`config.mk`:
```
export PLATFORM = asap7
export DESIGN_NAME = peg_prbs_byte_chkr
export DESIGN_NICKNAME = d
export VERILOG_FILES = /design/src/rtl/peg_prbs_byte_chkr.sv
export SDC_FILE = /design/constraint.sdc
export NUM_CORES = 1
export LEC_CHECK = 0
export ABC_AREA = 1
export BUFFER_PORTS_ARGS = -buffer_cell BUFx2_ASAP7_75t_R
export CAP_MARGIN = 25
export CORE_MARGIN = 1.2
export CORE_UTILIZATION = 45
export CORNER = TC
export DETAILED_ROUTE_END_ITERATION = 7
export PLACE_DENSITY = 0.67
export SETUP_SLACK_MARGIN = 40.0
export SKIP_LAST_GASP = 1
export SYNTH_ARGS = -nofsm -noshare
export SYNTH_HDL_FRONTEND = slang
export SYNTH_SLANG_ARGS = --single-unit
```
`constraint.sdc`:
```
# times in ps, capacitances in fF
create_clock -name clk -period 890 [get_ports clk]
set_input_delay 178 -clock clk [delete_from_list [all_inputs] [get_ports clk]]
set_output_delay 178 -clock clk [all_outputs]
set_load 2 [all_outputs]
```
`src/rtl/peg_prbs_byte_chkr.sv`:
```
// PRBS-15 (x^15+x^14+1) receive checker: compares framed bytes against a locally
// seeded sequence and reports per-byte errors, per-frame results and saturating counters.
module peg_prbs_byte_chkr #(
    parameter int CNT_W = 16
) (
    input  logic             clk,
    input  logic             rst_n,
    input  logic [14:0]      cfg_seed,
    input  logic             cfg_en,
    input  logic             cnt_clr,
    input  logic             in_valid,
    input  logic             in_sop,
    input  logic             in_eop,
    input  logic [7:0]       in_data,
    output logic             byte_err,
    output logic [7:0]       exp_data,
    output logic             frm_done,
    output logic             frm_pass,
    output logic [CNT_W-1:0] frm_cnt,
    output logic [CNT_W-1:0] frm_err_cnt,
    output logic [CNT_W-1:0] byte_err_cnt,
    output logic             busy
);

    typedef enum logic {
        S_IDLE  = 1'b0,
        S_CHECK = 1'b1
    } state_t;

    localparam logic [14:0] SEED_DFLT = 15'h7FFF;

    // Eight LFSR steps unrolled; the first generated bit lands in byte bit 7.
    function automatic logic [22:0] prbs8(input logic [14:0] s_in);
        logic [14:0] s;
        logic [7:0]  v;
        logic        b;
        s = s_in;
        v = '0;
        for (int i = 0; i < 8; i++) begin
            b = s[14] ^ s[13];
            s = {s[13:0], b};
            v = {v[6:0], b};
        end
        return {v, s};
    endfunction

    // Clear has priority over a same-cycle increment; counting stops at all-ones.
    function automatic logic [CNT_W-1:0] cnt_upd(input logic [CNT_W-1:0] c,
                                                 input logic inc, input logic clr);
        if (clr)
            return '0;
        if (inc && (c != {CNT_W{1'b1}}))
            return c + CNT_W'(1);
        return c;
    endfunction

    state_t            state_q, state_d;
    logic [14:0]       lfsr_q, lfsr_d;
    logic              flag_q, flag_d;
    logic              byte_err_q, byte_err_d;
    logic [7:0]        exp_q, exp_d;
    logic              done_q, done_d;
    logic              pass_q, pass_d;
    logic [CNT_W-1:0]  fcnt_q, fecnt_q, becnt_q;

    logic [14:0] seed_eff, sop_state, nxt_state;
    logic [7:0]  sop_byte, nxt_byte;
    logic        mism, inc_f, inc_fe, inc_b;

    assign seed_eff = (cfg_seed == 15'h0000) ? SEED_DFLT : cfg_seed;
    assign {sop_byte, sop_state} = prbs8(seed_eff);
    assign {nxt_byte, nxt_state} = prbs8(lfsr_q);

    // NOTE: every always_comb output gets a default first so no path infers a latch.
    always_comb begin
        state_d    = state_q;
        lfsr_d     = lfsr_q;
        flag_d     = flag_q;
        byte_err_d = 1'b0;
        exp_d      = exp_q;
        done_d     = 1'b0;
        pass_d     = 1'b0;
        mism       = 1'b0;
        inc_f      = 1'b0;
        inc_fe     = 1'b0;
        inc_b      = 1'b0;

        if (!cfg_en) begin
            state_d = S_IDLE;
        end else if (in_valid) begin
            if (in_sop) begin
                // A SOP inside a running frame closes that frame as failed first.
                if (state_q == S_CHECK) begin
                    done_d = 1'b1;
                    inc_f  = 1'b1;
                    inc_fe = 1'b1;
                end
                mism       = (in_data != sop_byte);
                lfsr_d     = sop_state;
                exp_d      = sop_byte;
                byte_err_d = mism;
                inc_b      = mism;
                flag_d     = mism;
                if (in_eop) begin
                    done_d  = 1'b1;
                    pass_d  = !mism;
                    inc_f   = 1'b1;
                    inc_fe  = inc_fe | mism;
                    state_d = S_IDLE;
                end else begin
                    state_d = S_CHECK;
                end
            end else if (state_q == S_CHECK) begin
                mism       = (in_data != nxt_byte);
                lfsr_d     = nxt_state;
                exp_d      = nxt_byte;
                byte_err_d = mism;
                inc_b      = mism;
                flag_d     = flag_q | mism;
                if (in_eop) begin
                    done_d  = 1'b1;
                    pass_d  = !(flag_q | mism);
                    inc_f   = 1'b1;
                    inc_fe  = flag_q | mism;
                    state_d = S_IDLE;
                end
            end
        end
    end

    // NOTE: sequential state uses non-blocking assignments only.
    always_ff @(posedge clk or negedge rst_n) begin
        if (!rst_n) begin
            state_q    <= S_IDLE;
            lfsr_q     <= SEED_DFLT;
            flag_q     <= 1'b0;
            byte_err_q <= 1'b0;
            exp_q      <= 8'h00;
            done_q     <= 1'b0;
            pass_q     <= 1'b0;
            fcnt_q     <= '0;
            fecnt_q    <= '0;
            becnt_q    <= '0;
        end else begin
            state_q    <= state_d;
            lfsr_q     <= lfsr_d;
            flag_q     <= flag_d;
            byte_err_q <= byte_err_d;
            exp_q      <= exp_d;
            done_q     <= done_d;
            pass_q     <= pass_d;
            fcnt_q     <= cnt_upd(fcnt_q, inc_f, cnt_clr);
            fecnt_q    <= cnt_upd(fecnt_q, inc_fe, cnt_clr);
            becnt_q    <= cnt_upd(becnt_q, inc_b, cnt_clr);
        end
    end

    assign byte_err     = byte_err_q;
    assign exp_data     = exp_q;
    assign frm_done     = done_q;
    assign frm_pass     = pass_q;
    assign frm_cnt      = fcnt_q;
    assign frm_err_cnt  = fecnt_q;
    assign byte_err_cnt = becnt_q;
    assign busy         = (state_q == S_CHECK);

endmodule

```
Word level (Yosys, flattened, before mapping)
Cells that the tools add are included.

Bits of input ports: 30. Register bits after elaboration: 76. Output and inout port bits: 60.

Bitwise operators: 18. Reductions and logical operators: 11. Equality and inequality tests: 6. Add/sub/neg operators: 3. Multiplexer cells: 55.

Operator list (number): $mux W16 (10); $add A16 B1 Y16 const B (3); $ne A16 B16 Y1 const B (3); $mux W15 (3); $mux W1 (40); $mux W8 (2); $ne A8 B8 Y1 (2); $xor A1 B1 Y1 (16); $logic_not A15 Y1 (1); $reduce_bool A2 Y1 (4); $logic_and A1 B1 Y1 (3); $reduce_and A3 Y1 (1); $logic_not A1 Y1 (2); $ne A2 B1 Y1 const B (1); $or A1 B1 Y1 (2).

Logic depth before layout (Yosys ltp)
Gate-level depths: netlist of run 1.

Depth in word-level cells: 14. Mapped depth: 13. Depth with buffers taken out: 12.

Worst setup path after synthesis of run 1
OpenSTA, ideal clock, no wires.

Path type: input to register. Start point: in cfg_en. End point: reg fcnt_q[0] (netlist: frm_cnt[0]). Arrival time: 418.9 ps. Stages: 11. Slack: 446.4 ps. Path buffers: 3. Cells stage by stage: AND2x2 INVx2 AO21x1 BUFx3 AO21x1 INVx2 OAI21x1 OR2x2 BUFx3 BUFx6f AOI21x1.

Longest elaborated chain between the ends: 5. Elaborated cells on any way between the ends: 8.

RTL lines: start: declaration (line 9) `input logic cfg_en,`; $mux W1 *; via done_d (line 62) `logic done_q, done_d;`; $logic_and A1 B1 Y1 * (line 52) `if (inc && (c != {CNT_W{1'b1}}))`; $mux W16 or $mux W1 (tied branches) (line 52); $mux W16 or $mux W1 (tied branches) (line 54, 52); $mux W16 or $reduce_bool A2 Y1 (tied branches); end signal: assignment (line 152) `fcnt_q <= cnt_upd(fcnt_q, inc_f, cnt_clr);`; end: declaration (line 64) `logic [CNT_W-1:0] fcnt_q, fecnt_q, becnt_q;`.

The timed path passes the listed nets; every way through them passes the cells marked *. The select of a mux whose other input is x is not followed. A chain may end at the register's enable or synchronous reset.

Final worst setup path of run 1
Start point: in in_sop. End point: reg fcnt_q[7] (netlist: frm_cnt[7]).

Longest elaborated chain between the ends: 7. Elaborated cells on any way between the ends: 10.

RTL lines: start: declaration (line 12) `input logic in_sop,`; $mux W1 * (3 in a row); via done_d (line 62); $logic_and A1 B1 Y1 * (line 52); $mux W16 or $mux W1 (tied branches) (line 52); $mux W16 or $mux W1 (tied branches) (line 54, 52); $mux W16 or $reduce_bool A2 Y1 (tied branches).

Marked as above.

==> results of run 1 <==
-- area by class of cell --
cell class | count | area share [%]
clock inverter | 4 | 0.339
tap | 96 | 3.10
multi-input combinational | 368 | 47.6
timing repair buffer | 91 | 7.44
sequential | 76 | 31.9
tie | 76 | 3.68
inverter | 92 | 4.68
clock buffer | 12 | 1.26
-- worst max-delay path: cells and delay by family --
family | cells | cell delay (ps)
AND/OR/NAND/NOR | 1 | 79
buffers and inverters | 3 | 112
AO/OA/AOI/OAI | 4 | 235
-- logic make-up (layout without fill, tap and decap cells) --
kind of cell    count (synthesis)  count (layout)  synth area share (%)
other cells                     1              76                0.0563
buf+inv                       109             199                  7.48
simple gates                  178             178                  23.2
flops                          76              76                  37.1
compound gates                107             107                  15.0
xor+xnor                       83              83                  17.2
-- cells in the final DEF, fill, tap and decap left out --
cell and n:
AO21x1 32, OR2x2 1, AOI21x1 11, XOR2x1 2, TIEHIx1 76, INVx4 1, BUFx3 1, AND2x2 11
OR5x1 2, DFFASRHQNx1 76, BUFx6f 1, NAND2x1 70, AO32x1 1, INVx3 3, OR4x1 2, INVx1 78
NAND2x2 3, XOR2x2 79, AND3x1 6, OR4x2 1, OR3x1 2, BUFx4 9, AND4x1 5, XNOR2x2 2
INVx2 14, BUFx2 92, NAND3x1 27, NOR2x2 2, OAI21x1 37, NOR2x1 46, OAI22x1 7, AO31x2 1
OA21x2 18
-- registers in the layout, summed over array words and instances (netlist names) --
signal	cells
byte_err_cnt	16
frm_cnt	16
frm_err_cnt	16
lfsr_q	15
exp_data	8
busy	1
byte_err	1
flag_q	1
frm_done	1
frm_pass	1
-- per-stage QoR --
stage / utilization (%) / std cells
after floorplan: - / 629
after global placement: 52.4 / 798
after detailed placement: 52.5 / 799
after CTS: 53.3 / 815
after global routing: 53.3 / 815
final: 53.3 / 815
-- how the worst max path moves through the flow --
stage                     depth (start not counted)         end  slack (ps)  startpoint
after floorplan                                  11  frm_cnt[0]         446      cfg_en
after global placement                            8  frm_cnt[3]         266      in_sop
after detailed placement                          8  frm_cnt[7]         256      in_sop
after CTS                                         8  frm_cnt[7]         329      in_sop
after global routing                              8  frm_cnt[7]         310      in_sop
final                                             8  frm_cnt[7]         323      in_sop
-- layer usage --
layer	share of wire (%)	GRT usage (%)
M2	40	17.8
M3	49	15.6
M4	7.9	1.93
M5	3.5	2.55
M6	0	0
M7	0	0
-- power breakdown --
part           total, mW  switching [mW]  leakage [nW]  internal, mW
clock             0.0597          0.0363          1.61        0.0234
sequential        0.0868         0.00870          11.5        0.0781
combinational     0.0878          0.0443          53.3        0.0434
==> impl_results.md, run 1 <==
* Synth warn at 1
* Cell count after synthesis at 554
* Area share of the largest cell type after synthesis at 37.1%
* Hold Crit Class: register to register
* Hold depth at 1
* Final ANT Viol Nets at 0
* Final Max Slew Viols at 0
* # IOs at 90
* Worst Path Arrival at 612 ps
* Ys flop type: DFFASRHQNx1
* Highest clock rate at 1.76 GHz
* R2R depth at 6
* Maximum VDD drop at 0.000786 V
* Layout cell share with drive strength beyond 1 at 33.2%
* Cell Area, Placed at 88.9 µm²
* Wire per inst at 1.87 µm
* All-Layer GR Usage at 7.76%
* PortBufs at 89
* CP Class: input port to register
* Sequential area share after synthesis at 37.1%
* DRC marker count from the first detailed-route iteration at 120
* Critical R2R Launch: busy
* Startpoint class of the critical path: input port
* Dpl hpwl at 1170 µm
* Wirelength, routed at 1520 µm
* Area grow syn2layout at 16.3%
* CP max stage delay at 97 ps
* Syn_area_per_cell at 0.140 µm²
* CP Cell Sequence: BUFx2 -> INVx1 -> AO21x1 -> AO21x1 -> INVx2 -> OAI21x1 -> OR2x2 -> OAI21x1
* # Post-CTS Setup Buffers at 0
* Fillers at 912
* N_diodes at 0
* Clock slew at reported path FFs at 24 ps
* Post-synth ARST share at 100%
* Area used by multi-input combinational logic at 43.0 µm²
* Starting Density at 45.8%
* Die W at 15.5 µm
* Cts repair resizes at 0
* Synth top cells by count: INVx1, XOR2x2, DFFASRHQNx1, NAND2x1, NOR2x1
* GPL Wtd Cong at 0.544
* R2r endpoint: frm_cnt[7]
* M4 Wirelength at 120 µm
* Top cells by area, synth: DFFASRHQNx1, XOR2x2, NAND2x1, NAND3x1, OAI21x1
* Via/cell ratio at 6.37
* Status: finished, final reports clean
* Clock buffer depth at 2
* Crit path required time at 934 ps
* Worst Tran Pin Value at 226 ps
* Clk_skew at 4.47 ps
* Area of the core at 169 µm²
* DIE HEIGHT at 15.5 µm
* GR Overflow Total at 0
* Mapped Area at 77.6 µm²
* Leakage at 66.4 nW
* Tcrit/Tclk final at 63.8%
* RSZ-0062 raised after global routing: no
* WL M3 at 743 µm
* Number of remaining DRC errors at 0
* CP Max Fanout at 26
* Design area at 90.3 µm²
* Hold Path Sink: lfsr_q[14]
* Site Rows at 48
* Pwr Total at 234 µW
* Pwr dens at 2590 nW/µm²
* Fin Setup TNS at 0 ps
* Seq. cell area at 28.8 µm²
* Slew HR at 29.5%
* Hold WS at 60.3 ps
* Level count of the clock H-tree at 3
* TritonCTS clock tree: built
* WL M2 at 603 µm
* First-pass GRT wire length at 2440 µm
* Die area at 241 µm²
* Clock tree root buffer cell: BUFx4
* Pre-CTS setup slack at 256 ps
* DR pass1 iterations at 3
* Hold buffer count at cts at 0
* Final setup margin at 323 ps
* Crit end category: register
* Slack of the worst reg-to-reg path at 474 ps
* #FFs+latches synth at 76
* CP max-delay cell: AO21x1
* Maxcap violations at 0
* Yosys top cell by area: DFFASRHQNx1
* CTS Buf Count at 9
* Clock tree sinks at 76
* Via count at 5193
* Final Setup Violations at 0
* Final Hold Fails at 0
* Crit path time final at 567 ps
* Pin count of the biggest net entering global routing at 52
* Number of global-route vias before repair at 4945
* Worst-skew pair later-pin latency at 64 ps
* # nets final at 744
* Min-delay src: lfsr_q[14]
* Synth cell types at 30
Power figures use the tool's default switching activity.
==> run 2: changes to the inputs <==
--- a/config.mk
+++ b/config.mk
@@ -12,7 +12,7 @@
 export CORE_UTILIZATION = 45
 export CORNER = TC
 export DETAILED_ROUTE_END_ITERATION = 7
-export PLACE_DENSITY = 0.67
+export PLACE_DENSITY = 0.69
 export SETUP_SLACK_MARGIN = 40.0
 export SKIP_LAST_GASP = 1
 export SYNTH_ARGS = -nofsm -noshare
==> constraint.sdc (replaced) <==
# times in ps, capacitances in fF
create_clock -name clk -period 475 [get_ports clk]
set_input_delay 95 -clock clk [delete_from_list [all_inputs] [get_ports clk]]
set_output_delay 95 -clock clk [all_outputs]
set_load 2 [all_outputs]
==> run 2 against run 1 <==
Sequential share of layout area shrank 0.30 points; critical path depth up 4; worst setup slack worse by 250 ps; non-clock buffer count rose by 6; utilization increased by 0.50 points; clock power is 110% higher; sequential power is 87% higher; flip-flop and latch count is the same; via count shrank 0.56%; power grew 93%; first-iteration DRC count shrank 25%; worst hold slack lost 13 ps.
==> impl_results.md, run 2 (synthesized netlist as in run 1, its figures left out) <==
* Status: finished, final reports clean
* Clock slew at reported path FFs at 26 ps
* Post-layout util at 53.8%
* Area grow syn2layout at 17.4%
* Design area at 91.1 µm²
* Crit path time final at 405 ps
* Layout cell share with drive strength beyond 1 at 33.8%
* Number of global-route vias before repair at 4968
* Crit path max-delay family: simple AND/OR/NAND/NOR gates
* GPL Wtd Cong at 0.572
* N_diodes at 0
* First-pass GRT wire length at 2380 µm
* Die area at 241 µm²
* TritonCTS clock tree: built
* WL M2 at 564 µm
* Wirelength, routed at 1470 µm
* DR pass1 iterations at 4
* Sequential power share at 36.0%
* Dpl hpwl at 1140 µm
* Pin count of the biggest net entering global routing at 34
* Via/cell ratio at 6.29
* Final ANT Viol Nets at 0
* Fillers at 919
* DIE HEIGHT at 15.5 µm
* # IOs at 90
* Fin Setup TNS at 0 ps
* GR Overflow Total at 0
* Worst-skew pair later-pin latency at 65 ps
* Hold Crit Class: input port to asynchronous set/reset pin
* Highest clock rate at 2.47 GHz
* Final Setup Violations at 0
* Cts repair resizes at 0
* Maximum VDD drop at 0.00155 V
* Area of the core at 169 µm²
* Power share of the clock group at 27.8%
* Most frequent cells in the layout: BUFx2, XOR2x2, INVx1
* Startpoint class of the critical path: register
* Site Rows at 48
* Combinational Power Share at 36.2%
* Cell mode on critical path: NAND2x1
* Leakage at 67.7 nW
* All-Layer GR Usage at 7.57%
* PortBufs at 89
* Top layer in use: M5
* Clock tree root buffer cell: BUFx4
* Cell Int Power at 283 µW
* Crit end category: register
* Pwr dens at 4950 nW/µm²
* Most common cell after layout, fill and taps aside: BUFx2
* Slew HR at 39.9%
* DRC marker count from the first detailed-route iteration at 90
* # nets final at 750
* Level count of the clock H-tree at 3
* Clk_skew at 4.66 ps
* Clock buffer depth at 2
* RSZ-0062 raised after global routing: no
* Number of remaining DRC errors at 0
* M4 Wirelength at 114 µm
* Cell Area, Placed at 89.4 µm²
* Tcrit/Tclk final at 85.2%
* CP max-delay cell: DFFASRHQNx1
* Clock tree sinks at 76
* Starting Density at 45.8%
* Via count at 5164
* CP Class: register to register
* Hold WS at 47.6 ps
* Wire per inst at 1.79 µm
* CP Cell Sequence: NOR2x1 -> NAND2x1 -> NOR2x1 -> NAND2x1 -> NOR2x2 -> NAND2x2 -> NOR2x1 -> AND2x2 -> INVx2 -> AOI21x1 -> NAND2x1 -> NAND2x1
* CTS Buf Count at 9
* Maxcap violations at 0
* CP max stage delay at 79 ps
* Area used by multi-input combinational logic at 43.0 µm²
* Final Max Slew Viols at 0
* WL M3 at 732 µm
* Worst Path Arrival at 450 ps
* Final Hold Fails at 0
* CP Max Fanout at 13
* Seq. cell area at 28.8 µm²
* # Post-CTS Setup Buffers at 0
* Buffers and inverters on the worst path at 1
* Sw Share at 37.3%
* Hold buffer count at cts at 0
* Crit path required time at 521 ps
* Die W at 15.5 µm
* NetSw at 168 µW
* Worst Tran Pin Value at 192 ps
* Pwr Total at 452 µW
run 2: layout make-up:
type                    instances  area share [%]
flip-flops and latches         76            31.6
tie cells                      76            3.65
multi-input cells             368            47.1
clock buffers                  11            1.42
inverters                      92            4.64
clock inverters                 5           0.448
repair buffers                 97            8.01
well taps                      96            3.07
run 2: path summary, 6_finish.rpt:
check	from	end	slack, ps	depth (start not counted)
min in group clk	cfg_seed[0]	lfsr_q[8]	50	3
max reg2reg	frm_err_cnt[0]	frm_err_cnt[2]	70	12
min reg2reg	lfsr_q[14]	lfsr_q[14]	61	1
max in group asynchronous	rst_n	frm_err_cnt[3]	313	2
min	rst_n	frm_cnt[3]	48	1
max	frm_err_cnt[0]	frm_err_cnt[2]	70	12
run 2: through the flow:
step | setup WS [ps] | cells
2_1_floorplan | 114 | 629
3_3_place_gp | 76.7 | 805
3_5_place_dp | 70.8 | 805
4_1_cts | 72.3 | 821
5_1_grt | 48.8 | 821
6_report | 70.5 | 821
run 2: power by group through the flow:
stage / sequential, mW / combinational, mW / clock [mW]
floorplan: 0.162 / 0.138 / 0
global placement: 0.166 / 0.163 / 0
detailed placement: 0.166 / 0.164 / 0
CTS: 0.162 / 0.164 / 0.129
global route: 0.164 / 0.171 / 0.134
finish: 0.162 / 0.164 / 0.126
run 2: routing by layer:
| metal | vias to the layer above | GRT usage, % |
|---|---|---|
| M5 | 0 | 2.88 |
| M3 | 251 | 15.3 |
| M7 | - | 0 |
| M1 | 1983 | - |
| M4 | 55 | 1.88 |
| M6 | 0 | 0 |
| M2 | 2875 | 16.9 |
